## src/rtl/dmem_pkg.sv

```systemverilog
// rtl/dmem_pkg.sv - shared types and helpers for the data-memory access unit
// Contents: funct3 encodings, FSM state enum, store byte-mask and misalignment helpers.
package dmem_pkg;

    localparam logic [2:0] F3_B  = 3'b000;
    localparam logic [2:0] F3_H  = 3'b001;
    localparam logic [2:0] F3_W  = 3'b010;
    localparam logic [2:0] F3_BU = 3'b100;
    localparam logic [2:0] F3_HU = 3'b101;

    typedef enum logic [1:0] {
        S_IDLE = 2'd0,
        S_REQ  = 2'd1,
        S_WAIT = 2'd2,
        S_RESP = 2'd3
    } state_t;

    // funct3[1:0] carries the access size; 011/110/111 fall into the word case.
    function automatic logic [3:0] store_mask(input logic [2:0] funct3, input logic [1:0] a);
        case (funct3[1:0])
            2'b00:   store_mask = 4'b0001 << a;
            2'b01:   store_mask = 4'b0011 << {a[1], 1'b0};
            default: store_mask = 4'b1111;
        endcase
    endfunction

    function automatic logic is_misaligned(input logic [2:0] funct3, input logic [1:0] a);
        case (funct3[1:0])
            2'b00:   is_misaligned = 1'b0;
            2'b01:   is_misaligned = a[0];
            default: is_misaligned = (a != 2'b00);
        endcase
    endfunction

endpackage

```

## src/rtl/dmem_load_align.sv

```systemverilog
// rtl/dmem_load_align.sv - extracts and extends the addressed byte/half/word of a read word
// Ports: rdata (read word), funct3 (width/sign), a (byte offset) -> result (extended data).
module dmem_load_align
    import dmem_pkg::*;
(
    input  logic [31:0] rdata,
    input  logic [2:0]  funct3,
    input  logic [1:0]  a,
    output logic [31:0] result
);

    logic [7:0]  byte_sel;
    logic [15:0] half_sel;

    always_comb begin
        byte_sel = rdata[{a, 3'b000} +: 8];
        // Only a[1] selects the half; a stray a[0] is ignored here.
        half_sel = rdata[{a[1], 4'b0000} +: 16];
        case (funct3)
            F3_B:    result = {{24{byte_sel[7]}}, byte_sel};
            F3_BU:   result = {24'b0, byte_sel};
            F3_H:    result = {{16{half_sel[15]}}, half_sel};
            F3_HU:   result = {16'b0, half_sel};
            default: result = rdata;
        endcase
    end

endmodule

```

## src/rtl/dmem_access_unit.sv

```systemverilog
// rtl/dmem_access_unit.sv - one-at-a-time load/store engine on a req/gnt/rvalid memory port
// Ports: clock, reset (async active-low); io_req_* request handshake and payload;
//        io_mem_* memory port (req/we/addr/wmask/wdata out, gnt/rvalid/rdata in);
//        io_resp_valid/io_resp_data/io_misalign one-cycle completion.
// Option: DMEM_MISALIGN_TRAP_EN makes misaligned H/W requests complete without a
//         memory access and report io_misalign.
module dmem_access_unit
    import dmem_pkg::*;
#(
    parameter int ADDR_W = 32
) (
    input  logic              clock,
    input  logic              reset,
    input  logic              io_req_valid,
    output logic              io_req_ready,
    input  logic              io_req_is_store,
    input  logic [2:0]        io_req_funct3,
    input  logic [ADDR_W-1:0] io_req_addr,
    input  logic [31:0]       io_req_wdata,
    output logic              io_mem_req,
    output logic              io_mem_we,
    output logic [ADDR_W-1:0] io_mem_addr,
    output logic [3:0]        io_mem_wmask,
    output logic [31:0]       io_mem_wdata,
    input  logic              io_mem_gnt,
    input  logic              io_mem_rvalid,
    input  logic [31:0]       io_mem_rdata,
    output logic              io_resp_valid,
    output logic [31:0]       io_resp_data,
    output logic              io_misalign
);

    state_t            state_q, state_d;
    logic              is_store_q;
    logic [2:0]        funct3_q;
    logic [ADDR_W-1:0] addr_q;
    logic [31:0]       wdata_q;
    logic [31:0]       resp_data_q;
    logic [31:0]       load_result;
    logic [31:0]       store_lanes;
    logic              req_misaligned;
    logic              accept;

    assign accept = (state_q == S_IDLE) && io_req_valid;

`ifdef DMEM_MISALIGN_TRAP_EN
    logic misalign_q;

    assign req_misaligned = is_misaligned(io_req_funct3, io_req_addr[1:0]);

    always_ff @(posedge clock or negedge reset) begin
        if (!reset) begin
            misalign_q <= 1'b0;
        end else if (accept) begin
            misalign_q <= req_misaligned;
        end
    end

    assign io_misalign = (state_q == S_RESP) && misalign_q;
`else
    assign req_misaligned = 1'b0;
    assign io_misalign    = 1'b0;
`endif

    dmem_load_align u_load_align (
        .rdata  (io_mem_rdata),
        .funct3 (funct3_q),
        .a      (addr_q[1:0]),
        .result (load_result)
    );

    always_comb begin
        case (funct3_q[1:0])
            2'b00:   store_lanes = {4{wdata_q[7:0]}};
            2'b01:   store_lanes = {2{wdata_q[15:0]}};
            default: store_lanes = wdata_q;
        endcase
    end

    always_ff @(posedge clock or negedge reset) begin
        if (!reset) begin
            state_q <= S_IDLE;
        end else begin
            state_q <= state_d;
        end
    end

    // Response data is zeroed on accept so stores and trapped requests return 0.
    always_ff @(posedge clock or negedge reset) begin
        if (!reset) begin
            is_store_q  <= 1'b0;
            funct3_q    <= 3'b000;
            addr_q      <= '0;
            wdata_q     <= 32'h0;
            resp_data_q <= 32'h0;
        end else if (accept) begin
            is_store_q  <= io_req_is_store;
            funct3_q    <= io_req_funct3;
            addr_q      <= io_req_addr;
            wdata_q     <= io_req_wdata;
            resp_data_q <= 32'h0;
        end else if ((state_q == S_WAIT) && io_mem_rvalid) begin
            resp_data_q <= load_result;
        end
    end

    // Memory-port outputs decode straight from state_q, so an asynchronous reset
    // drops io_mem_req without waiting for a clock edge.
    always_comb begin
        state_d       = state_q;
        io_req_ready  = 1'b0;
        io_mem_req    = 1'b0;
        io_mem_we     = 1'b0;
        io_mem_addr   = '0;
        io_mem_wmask  = 4'b0000;
        io_mem_wdata  = 32'h0;
        io_resp_valid = 1'b0;
        io_resp_data  = 32'h0;
        case (state_q)
            S_IDLE: begin
                io_req_ready = 1'b1;
                if (io_req_valid) begin
                    state_d = req_misaligned ? S_RESP : S_REQ;
                end
            end
            S_REQ: begin
                io_mem_req  = 1'b1;
                io_mem_we   = is_store_q;
                io_mem_addr = {addr_q[ADDR_W-1:2], 2'b00};
                if (is_store_q) begin
                    io_mem_wmask = store_mask(funct3_q, addr_q[1:0]);
                    io_mem_wdata = store_lanes;
                end
                if (io_mem_gnt) begin
                    state_d = is_store_q ? S_RESP : S_WAIT;
                end
            end
            S_WAIT: begin
                if (io_mem_rvalid) begin
                    state_d = S_RESP;
                end
            end
            S_RESP: begin
                io_resp_valid = 1'b1;
                io_resp_data  = resp_data_q;
                state_d       = S_IDLE;
            end
            default: state_d = S_IDLE;
        endcase
    end

endmodule

```

## config.mk

```make
export PLATFORM = ihp-sg13g2
export DESIGN_NAME = dmem_access_unit
export DESIGN_NICKNAME = d
export VERILOG_FILES = /design/src/rtl/dmem_pkg.sv /design/src/rtl/dmem_load_align.sv /design/src/rtl/dmem_access_unit.sv
export SDC_FILE = /design/constraint.sdc
export NUM_CORES = 1
export LEC_CHECK = 0
export ABC_AREA = 1
export BUFFER_PORTS_ARGS = -buffer_cell sg13g2_buf_2
export CORE_MARGIN = 24
export CORE_UTILIZATION = 52
export DETAILED_ROUTE_END_ITERATION = 16
export GPL_TIMING_DRIVEN = 0
export PLACE_DENSITY_LB_ADDON = 0.2
export SLEW_MARGIN = 20
export SYNTH_ARGS = -nofsm -noshare
export SYNTH_HDL_FRONTEND = slang
export SYNTH_HIERARCHICAL = 1
export SYNTH_SLANG_ARGS = --single-unit
```

## constraint.sdc

```tcl
create_clock -name clock -period 1.4 [get_ports clock]
set_clock_uncertainty 0.2 [all_clocks]
set_input_delay 0 -clock clock [delete_from_list [all_inputs] [get_ports clock]]
set_output_delay 0 -clock clock [all_outputs]
set_load 0.05 [all_outputs]
```

==> results of run 1 <==
==> placed cells by master (no fill, tap or decap), types with 2 or more instances in the layout <==
master | synthesis | final
nor3_1 | 3 | 3
nor2_2 | 3 | 33
buf_1 | 12 | 80
inv_1 | 83 | 90
inv_8 | 1 | 2
buf_2 | 23 | 159
inv_2 | 3 | 2
dfrbpq_1 | 102 | 96
nand3_1 | 30 | 30
o21ai_1 | 86 | 86
inv_4 | 0 | 2
a21oi_1 | 33 | 8
dfrbpq_2 | 0 | 6
buf_16 | 1 | 37
buf_4 | 11 | 19
a21oi_2 | 1 | 26
nand2_2 | 3 | 22
nor3_2 | 2 | 2
nor2_1 | 42 | 12
nand2b_1 | 16 | 16
dlygate4sd3_1 | 0 | 104
tielo | 1 | 3
nor2b_2 | 0 | 41
nand2_1 | 234 | 215
buf_8 | 1 | 114
nor2b_1 | 67 | 26
==> tightest hold or removal path, cell delays in order <==
cell and delay [ns]:
dlygate4sd3_1 0.36, buf_2 0.08, nand2_1 0.04, o21ai_1 0.05
==> worst max-delay path by stage <==
stage                 from                to  slack (ns)
6_report       funct3_q[1]    resp_data_q[6]       -0.17
5_1_grt        funct3_q[1]  io_mem_wdata[30]       -0.22
4_1_cts         state_q[1]  io_mem_wdata[19]       -0.08
3_5_place_dp    state_q[0]         addr_q[6]       -0.43
3_3_place_gp         reset   resp_data_q[14]       -0.32
2_1_floorplan   state_q[1]  io_mem_wdata[16]        0.02
==> flip-flops by register name, summed over array words and instances (netlist names) <==
signal / flops
is_store_q: 1
funct3_q: 3
resp_data_q: 32
addr_q: 32
wdata_q: 32
state_q: 2
==> stage by stage <==
stage               power (mW)  setup slack, ns  utilization [%]  area (µm²)  TNS [ns]
floorplan                9.982          0.01683                -       10340         0
global placement         11.49          -0.3155            63.79       12210    -29.72
detailed placement       11.81          -0.4284            66.07       12640    -24.68
CTS                      16.63         -0.08158            90.53       17330    -1.578
global route             20.25          -0.2249            98.02       18760    -10.21
finish                   19.88          -0.1721            98.02       18760    -4.841
==> power groups by stage <==
stage          Clock (mW)  Combinational, mW  Sequential (mW)
2_1_floorplan           0               3.95             6.03
3_3_place_gp            0               5.33             6.16
3_5_place_dp            0               5.64             6.17
4_1_cts              2.65               7.79             6.19
5_1_grt              2.90               10.8             6.53
6_report             2.85               10.5             6.48
==> routing by layer <==
metal	vias to the layer above	share of wire, %	track usage, %
Metal5	-	0.69	0
Metal3	1311	36	20.43
Metal4	69	22	2.882
Metal1	3379	-	-
Metal2	4180	41	39.96
==> logic make-up after synthesis <==
kind of cell / Yosys count
AOI/OAI and AO/OA: 120
buffers and inverters: 136
DFF: 102
muxes: 1
other: 1
and+or+nand+nor: 402
==> cell usage after synthesis <==
cell type / n / area, µm²
a21oi_1: 33 / 299.4
a21oi_2: 1 / 14.52
buf_1: 12 / 87.09
buf_16: 1 / 45.36
buf_2: 23 / 208.7
buf_4: 11 / 159.7
buf_8: 1 / 23.59
dfrbpq_1: 102 / 4997
dlygate4sd1_1: 1 / 14.52
inv_1: 83 / 451.8
inv_2: 3 / 21.77
inv_8: 1 / 18.14
mux2_1: 1 / 18.14
nand2_1: 234 / 1698
nand2_2: 3 / 32.66
nand2b_1: 16 / 145.2
nand2b_2: 1 / 14.52
nand3_1: 30 / 272.2
nand4_1: 1 / 10.89
nor2_1: 42 / 304.8
nor2_2: 3 / 32.66
nor2b_1: 67 / 607.8
nor3_1: 3 / 27.22
nor3_2: 2 / 32.66
o21ai_1: 86 / 780.2
tielo: 1 / 7.258
==> layout make-up <==
cell class	count	share of cell area (%)
tie cells	3	0.1161
clock inverters	10	0.2902
plain buffers	46	4.614
clock buffers	17	3.995
multi-input cells	523	25.34
inverters	87	2.892
repair buffers	451	36.06
flip-flops and latches	102	26.69
==> repair_timing <==
item                                    CTS  global route
resized for setup                       309           150
endpoints found under the hold margin   103             0
hold buffers                            104             0
pin swaps                                20            52
endpoints found under the setup margin  188           180
setup buffers                            32            52
==> impl_results.md, run 1 <==
* Hold depth at 4
* Die footprint at between 0.03 and 0.04 mm²
* Area of the multi-input gates at between 0.004 and 0.005 mm²
* Cell Rows at 36
* # placed instances at just over 1k
* Sw power at a little under 8 mW
* Global-route wire length before repair at roughly 60,000 µm
* Post-Layout Cell Count at 1,239
* Hold Startpoint: io_req_wdata[23]
* Final net count at approximately 1.3k
* H-tree levels at 4
* Post-synthesis simple-gate area fraction at between 30% and 40%
* Post-route ant nets at 0
* Setup-failing EPs final at 96
* Critical path's slowest cell: dfrbpq_2
* Final GP Congestion at 0.5889
* DP HPWL at around 23,000 µm
* Clock Power Share at between 10 and 15%
* 1st-iter DRT viols at 1,380
* Vias in the first global route at 7,345
* Count of cell types in the netlist at 26
* Final wirelength at 55,810 µm
* Final-layout fill cell count at around 160
* Largest family of logic cells by synthesized area: simple AND/OR/NAND/NOR gates
* XOR/XNOR Fraction of Synth Area at 0%
* Post-synthesis average cell area at around 14 µm²
* RR Endpoint: resp_data_q[6]
* Final Hold Viols at 0
* Core area at around 0.019 mm²
* Delay-heaviest family, CP: compound AO/OA/AOI/OAI gates
* FF+latch count, synth at between 100 and 150
* Clk slew on worst S/H paths at roughly 0.030 ns
* CTS root buf: buf_8
* # port buffers at between 200 and 250
* Switching share of power at 38.69%
* N_taps at 0
* RR Startpoint: funct3_q[1]
* Worst path cell trace: buf_8 -> buf_16 -> buf_8 -> nand2b_2 -> a21oi_2 -> a21oi_1 -> o21ai_1 -> nand2_1 -> nand2_1
* I/O pins at 210
* Residual DRC at 0
* Logic pwr share at between 50 and 60%
* CP Depth at 9
* Via count of the routed design at just under 9k
* Synthesis warning total at 4
* Average wire per standard cell at between 40 and 50 µm
* Sequential area share after synthesis at 48.39%
* CP Class: reg -> reg
* Mapped Area at approximately 0.010 mm²
* Buf/Inv on CP at 3
* Crit path time final at between 1.5 and 2 ns
* Status: finished with violations
* Peak supply drop at ~26,000 µV
* Max-fanout violation count at 1
* Worst Hold End: wdata_q[23]
* Largest stage delay, worst path at around 0.21 ns
* Worst-path maximum fanout at 7
* Failing checks: fanout limit, setup timing
* Reg area at ~0.0050 mm²
* Hold WC Path Type: in -> reg
* Highest Clock Rate at 636.1 MHz
* Mux share of post-synthesis cell area at 0.1757%
* Starting Density at a little over half
* Worst-Margin Slew at around 0.38 ns
* CP arrival at around 1.6 ns
* Power Internal at 12.18 mW
* Post-synthesis cell count at 762
* Routed length on Metal4 at approximately 12,000 µm
* Share of cells above drive strength 1 at 37.69%
* Antenna diodes at 0
* Global-route usage over all layers at between 10% and 20%
* Largest net degree at the start of global routing at 17
* Slew Viols, Final at 0
* Compound-gate portion of the synthesized area at 10.60%
* Total grt overflow at 0
* Die H at approximately 190 µm
* Total CTS buffers at 17
* WL Metal3 at ~20,000 µm
* Critical path endpoint category: flop
* Pwr Density at roughly 1100 mW/mm²
* Initial antenna violation count at 0
* CP startpoint kind: flop
* Via/cell ratio at around 7
* Worst EP required at about 1.4 ns
* TritonCTS clock tree: done
* Slew Limit Headroom at a little over four fifths
* FF-to-FF setup slack at -0.17 ns
* Worst setup margin at -0.1721 ns
* Seq pwr share at between 30% and 40%
* # Max-Cap Violations at 0
* Maximum buffer depth of the clock tree at 2
* Sink Count at 102
* Area Overhead vs Synth at 81.67%
* Metal2 wire length at around 23,000 µm
* Final hold slack at about 0.052 ns
* Path depth of the worst reg2reg path at 9
* Worst-Skew Late Latency at 0.30 ns
* P_leak at 346.0 nW
* RSZ-0062 raised after global routing: yes
* Die X at ~190 µm
* TritonRoute pass-1 iters at 5
* Fin crit share at 112.3%
No activity file was read; power rests on OpenSTA's default activity.
==> inputs of run 2 (changes only) <==
- CORE_MARGIN: 24 -> 22
- GPL_TIMING_DRIVEN: 0 -> unset
- SYNTH_HIERARCHICAL: 1 -> unset
==> run 2 against run 1 <==
Die area decreased by 7.2%. The flow still finishes with violations (fanout limit, setup timing). Via count decreased by 28%. Flip-flop and latch count unchanged. Highest routed layer unchanged. Maximum frequency increased by 1.4%. Critical endpoint is now io_mem_wdata[29].
==> impl_results.md, run 2 <==
* Status: finished with violations
* Failing checks: fanout limit, setup timing
* Initial antenna violation count at 0
* Worst-path maximum fanout at 8
* Global-route wire length before repair at between 40,000 and 50,000 µm
* Highest Clock Rate at 645.2 MHz
* Worst path cell trace: buf_8 -> inv_16 -> nand2_2 -> inv_4 -> buf_16 -> buf_1 -> a221oi_1 -> nor2_2 -> buf_8
* Pwr Density at 1003 mW/mm²
* Post-route ant nets at 0
* TritonCTS clock tree: done
* FF+latch count, synth at about 100
* I/O pins at 210
* CTS root buf: buf_4
* Worst-Margin Slew at about 0.28 ns
* Sequential area share after synthesis at approximately half
* Hold WC Path Type: in -> reg
* Worst EP required at between 1 and 1.5 ns
* Top FF cell, synth: dfrbpq_1
* Slew Viols, Final at 0
* Vias in the first global route at between 6k and 7k
* Metal2 Resource Use GR at roughly a third
* Antenna diodes at 0
* Largest net degree at the start of global routing at 17
* Die footprint at between 0.03 and 0.04 mm²
* Sw power at approximately 6 mW
* Total CTS buffers at 17
* Via count of the routed design at 6,436
* Post-synthesis cell count at 615
* Final-layout fill cell count at around 480
* Largest stage delay, worst path at approximately 0.23 ns
* Yosys top cell area share at between 50% and 60%
* Share of cells above drive strength 1 at around two fifths
* Final wirelength at 36,310 µm
* Residual DRC at 0
* CP Class: reg -> out
* Commonest cells after routing, fill and taps aside: buf_2 (151), dlygate4sd3_1 (128), nand2_1 (108)
* Critical path's slowest cell: a221oi_1
* Yosys top cell by area: dfrbpq_1
* CP startpoint kind: flop
* Via/cell ratio at slightly above 6
* Synth area leaders: dfrbpq_1 (50%), mux2_1 (10%), nand2_1 (9.1%), nor2b_1 (4.8%), nor2_1 (4.5%)
* Slew Limit Headroom at between 80 and 90%
* Die X at about 180 µm
* Logic pwr share at 50.7%
* DP HPWL at around 20,000 µm
* Clk slew on worst S/H paths at 0.04 ns
* Final Hold Viols at 0
* Final Power at about 17 mW
* N_taps at 0
* Clock Power Share at 10.0%
* Power Internal at 10.81 mW
* # Max-Cap Violations at 0
* Total grt overflow at 0
* Fin crit share at 110.7%
* Starting Density at around 53%
* CP dominant cell by count: buf_8
* Setup-failing EPs final at 47
* Maximum buffer depth of the clock tree at 2
* Count of cell types in the netlist at 24
* Worst-Skew Late Latency at ~0.35 ns
* Most common cell in the netlist: nand2_1
* Metal3 Usage GRT at between 10% and 20%
* Post-synthesis average cell area at 16.09 µm²
* Synthesis warning total at 1
* P_leak at 357.9 nW
* Die H at 182.0 µm
* Core area at around 0.019 mm²
* Post-Place Worst Slack at between 0.03 and 0.04 ns
* Final GP Congestion at between 0.5 and 0.6
* Worst setup margin at -0.1499 ns
* Critical path endpoint category: output port
* Cell Rows at 36
* Peak supply drop at around 32,000 µV
* Metal4 Track Usage GR at ~1.7%
* Max-fanout violation count at 1
* RSZ-0062 raised after global routing: yes
* Average wire per standard cell at approximately 34 µm
* Area Overhead vs Synth at 68.90%
* Crit path time final at about 1.5 ns
* Top cells by count, synth: nand2_1 (124), dfrbpq_1 (102), nor2_1 (62)
* CP arrival at about 1.4 ns
* Switching share of power at between 30% and 40%
* Final net count at 1,153
* H-tree levels at 4
* Mapped Area at between 0.009 and 0.01 mm²
* 1st-iter DRT viols at 481
* Global-route usage over all layers at 12.68%
* Top flop regs: addr_q: 32 flops, resp_data_q: 32 flops, wdata_q: 32 flops
* TritonRoute pass-1 iters at 4
* Seq pwr share at just under 40%
* Gr busiest metal: Metal2
* # port buffers at 206
* Commonest non-fill, non-tap cell in the layout: buf_2
* Sink Count at roughly 100
==> run 2: cell types whose count changed in the layout (fill, tap and decap cells not counted), moves of 10 or more <==
cell / before / now
nor2b_2: 41 / 31
nand2b_1: 16 / 0
dlygate4sd3_1: 104 / 128
nand2_1: 215 / 108
o21ai_1: 86 / 28
inv_1: 90 / 48
buf_1: 80 / 69
buf_16: 37 / 6
nand2_2: 22 / 41
buf_8: 114 / 94
nor2_1: 12 / 25
mux2_1: 1 / 57
==> run 2: final cells by class <==
| class | instances | area, µm² | area share, % |
|---|---|---|---|
| clock buffer | 17 | 391.9 | 2.345 |
| clock inverter | 10 | 54.43 | 0.3257 |
| inverter | 46 | 310.3 | 1.856 |
| multi-input combinational | 424 | 4540 | 27.16 |
| sequential | 102 | 5004 | 29.94 |
| tie | 3 | 21.77 | 0.1303 |
| timing repair buffer | 454 | 6392 | 38.24 |
==> run 2: repair_timing <==
item / CTS / global route
setup buffers: 18 / 23
hold buffers: 122 / 6
gates resized for setup: 154 / 172
hold endpoints to repair: 134 / 6
endpoints found under the setup margin: 73 / 133
pin swaps: 20 / 43
==> run 2: logic make-up (layout without fill, tap and decap cells) <==
| logic type | Yosys count | in the layout | synth area share, % |
|---|---|---|---|
| DFF | 102 | 102 | 50.50 |
| buffers and inverters | 88 | 527 | 7.573 |
| other | 1 | 3 | 0.07334 |
| and+or+nand+nor | 292 | 292 | 23.87 |
| AOI/OAI and AO/OA | 75 | 75 | 7.533 |
| muxes | 57 | 57 | 10.45 |
==> run 2: worst paths after layout <==
kind                            startpoint  cells after the start          endpoint  slack [ns]
max                            funct3_q[1]                      9  io_mem_wdata[29]       -0.15
min                         io_req_addr[9]                      3         addr_q[9]        0.01
max reg2reg                    funct3_q[1]                     13   resp_data_q[18]       -0.06
min reg2reg                resp_data_q[19]                      2   resp_data_q[19]        0.10
max in group asynchronous            reset                      4        addr_q[28]        0.39
min in group asynchronous            reset                      2       wdata_q[17]        0.09
==> run 2: metrics by stage <==
step | setup TNS (ns) | instances | hold slack [ns] | utilization (%) | instance area, µm²
floorplan | -2.436 | 617 | -0.1030 | - | 9914
global placement | 0 | 865 | -0.02159 | 64.22 | 12040
detailed placement | 0 | 865 | -0.01638 | 64.22 | 12040
CTS | -0.3317 | 1032 | 0.0001744 | 82.44 | 15460
global route | -7.566 | 1056 | -0.007874 | 89.16 | 16710
finish | -1.757 | 1056 | 0.01120 | 89.16 | 16710
==> run 2: power groups by stage <==
stage | combinational [mW] | clock, mW | sequential [mW]
3_3_place_gp | 5.49 | 0 | 6.41
4_1_cts | 6.81 | 1.66 | 6.43
2_1_floorplan | 4.16 | 0 | 6.25
5_1_grt | 8.89 | 1.78 | 6.67
6_report | 8.51 | 1.67 | 6.59
3_5_place_dp | 5.61 | 0 | 6.44
==> run 2: worst max-delay path: cells and delay by family (launching register included) <==
family,cells,cell delay [ns]
DFF,1,0.20
buffers and inverters,6,0.42
and+or+nand+nor,2,0.17
AOI/OAI and AO/OA,1,0.23
==> run 2: layer usage <==
| metal | wire (µm) | up-vias | part of all wire [%] |
|---|---|---|---|
| Metal4 | 3764 | 3 | 10 |
| Metal1 | - | 2938 | - |
| Metal3 | 13460 | 457 | 37 |
| Metal2 | 19070 | 3038 | 53 |
| Metal5 | 22 | - | 0.061 |
==> inputs of run 3 (changes only) <==
- ABC_AREA: 1 -> unset
- CAP_MARGIN: unset -> 20
- CORE_UTILIZATION: 52 -> 53
==> run 3 against run 2 <==
The run still ends with fanout limit, setup timing unresolved. Routed wire length shrank 1.8%. Global-route usage shrank 0.23 points. Via count grew 3.7%. Die area grew 5.5%. Final cell count shrank 4.6%. Sequential share of layout area grew 0.53 points. Clock power grew 57%. Cell area shrank 1.7%. Power grew 5.0%. Non-clock buffer count shrank 18. Largest cell class unchanged. Highest routed layer unchanged.
==> impl_results.md, run 3 <==
* DR top layer: Metal5
* FF-to-FF setup slack at roughly 0.010 ns
* Post-synthesis average cell area at around 18 µm²
* Post-synthesis cell count at ~600
* # port buffers at a little over 200
* Vias in the first global route at 6,414
* Core area at about 0.02 mm²
* H-tree levels at 4
* RR Endpoint: wdata_q[25]
* CTS root buf: buf_8
* Maximum buffer depth of the clock tree at 2
* P_leak at approximately 420 nW
* Max-fanout violation count at 1
* Highest Clock Rate at about 680 MHz
* Area Overhead vs Synth at 51.84%
* Sink Count at around 100
* Worst setup margin at -0.06680 ns
* Largest net degree at the start of global routing at 17
* Hold Startpoint: io_mem_rdata[0]
* Worst-path maximum fanout at 8
* Die X at between 150 and 200 µm
* N_taps at 0
* Final GP Congestion at roughly 0.59
* Peak supply drop at roughly 26,000 µV
* WL Metal3 at 13,790 µm
* Final Hold Viols at 0
* Worst-Skew Late Latency at a little under 0.3 ns
* Die footprint at between 0.03 and 0.04 mm²
* 1st-iter DRT viols at about 600
* Initial antenna violation count at 0
* DP HPWL at 22,710 µm
* Top cells by count, synth: dfrbpq_1 (102), and2_1 (84), mux2_1 (74)
* Worst-Margin Slew at roughly 0.25 ns
* CP arrival at around 1.3 ns
* Status: finished with violations
* Antenna diodes at 0
* Slew Limit Headroom at 90.05%
* Average wire per standard cell at 35.41 µm
* Post-route ant nets at 0
* Commonest cells after routing, fill and taps aside: buf_2 (171), dlygate4sd3_1 (105), dfrbpq_1 (96)
* Commonest non-fill, non-tap cell in the layout: buf_2
* I/O pins at 210
* Count of cell types in the netlist at 29
* Global-route usage over all layers at 12.45%
* Failing checks: fanout limit, setup timing
* Hold WC Path Type: in -> reg
* Sequential area share after synthesis at a little under half
* # placed instances at about 860
* Crit path time final at between 1 and 1.5 ns
* Total grt overflow at 0
* Final Power at between 15 and 20 mW
* FF+latch count, synth at 102
* Final wirelength at 35,660 µm
* Path depth of the worst reg2reg path at 5
* Synthesis warning total at 1
* Critical Path Source: funct3_q[1]
* TritonRoute pass-1 iters at 4
* Cell Rows at 37
* RSZ-0062 raised after global routing: yes
* Routed length on Metal4 at approximately 2900 µm
* CP startpoint kind: flop
* Worst Hold End: resp_data_q[0]
* TritonCTS clock tree: done
* Worst EP required at 1.20 ns
* Residual DRC at 0
* Setup-failing EPs final at 1
* Synth area leaders: dfrbpq_1 (46%), mux2_1 (12%), and2_1 (7.0%), a221oi_1 (5.4%), a21oi_1 (4.1%)
* Yosys top cell by area: dfrbpq_1
* Final net count at around 1.1k
* Via count of the routed design at 6,677
* Share of cells above drive strength 1 at a little under a third
* CP Class: reg -> out
* Via/cell ratio at between 6 and 7
* Global-route wire length before repair at 47,950 µm
* Pwr Density at between 1000 and 1500 mW/mm²
* Slew Viols, Final at 0
* Top FF cell, synth: dfrbpq_1
* Fin crit share at 104.8%
* Critical path endpoint category: output port
* Mapped Area at around 0.011 mm²
* Post-Layout Cell Count at between 1k and 1.5k
* # Max-Cap Violations at 0
* Final hold slack at between 0.04 and 0.05 ns
* Starting Density at ~54%
* Hold depth at 4
* Most common cell in the netlist: dfrbpq_1
* Yosys top cell area share at between 40 and 50%
* Clk slew on worst S/H paths at approximately 0.030 ns
* Total CTS buffers at 17
* Top flop regs: addr_q: 32 flops, resp_data_q: 32 flops, wdata_q: 32 flops
* RR Startpoint: state_q[0]
* Metal2 wire length at around 19,000 µm
* Die H at 186.9 µm
[run 3: timing repair]
item / CTS / global route
hold endpoints to repair: 119 / 0
pin swaps: 1 / 2
setup endpoints to repair: 83 / 86
gates resized for setup: 104 / 85
hold buffers: 105 / 0
setup buffers: 6 / 6
[run 3: cell type report]
type	instances	area, µm²
repair buffers	436	5579
flip-flops and latches	102	5008
multi-input cells	427	4935
fillers	627	3505
clock buffers	17	749.3
inverters	12	85.28
clock inverters	10	54.43
tie cells	3	21.77
[run 3: cells by family after synthesis]
| logic type | Yosys count | share of synthesized area, % |
|---|---|---|
| compound gates | 166 | 16.62 |
| buf+inv | 78 | 9.523 |
| flops | 102 | 46.17 |
| mux | 75 | 12.76 |
| other cells | 1 | 0.06707 |
| simple gates | 186 | 14.86 |
[run 3: metal layers]
layer   global-route usage (%)  vias up
Metal1                       -     3028
Metal2                   33.40     3218
Metal3                   17.59      419
Metal4                  0.7472       12
Metal5                       0        -
[run 3: power by group]
group | switching (mW) | internal (mW) | total, mW
Clock | 0.891 | 1.73 | 2.62
Combinational | 4.54 | 3.73 | 8.27
Sequential | 0.793 | 5.92 | 6.72
[run 3: how the worst max path moves through the flow]
| stage | end | slack, ns | depth (start not counted) |
|---|---|---|---|
| final | io_mem_wdata[22] | -0.07 | 6 |
| after global routing | io_mem_wdata[22] | -0.12 | 6 |
| after CTS | io_mem_wdata[30] | -0.02 | 6 |
| after detailed placement | resp_data_q[8] | -0.007 | 6 |
| after global placement | resp_data_q[14] | 0.06 | 6 |
| after floorplan | io_mem_wdata[29] | 0.19 | 6 |
[run 3: stage by stage]
| stage | worst slack [ns] | setup TNS (ns) | cell area, µm² | util (%) |
|---|---|---|---|---|
| finish | -0.06680 | -0.06680 | 16430 | 82.42 |
| global placement | 0.05545 | 0 | 12710 | 63.75 |
| detailed placement | -0.006634 | -0.007272 | 12710 | 63.75 |
| CTS | -0.02215 | -0.04934 | 15810 | 79.27 |
| global route | -0.1218 | -0.8049 | 16430 | 82.42 |
| floorplan | 0.1899 | 0 | 10840 | - |
[run 3: worst max-delay path, cell delays in order, from the launching register on]
cell and delay [ns]:
dfrbpq_2 0.22, inv_2 0.09, buf_8 0.11, buf_4 0.12
a21oi_1 0.11, nor2_1 0.14, buf_4 0.17
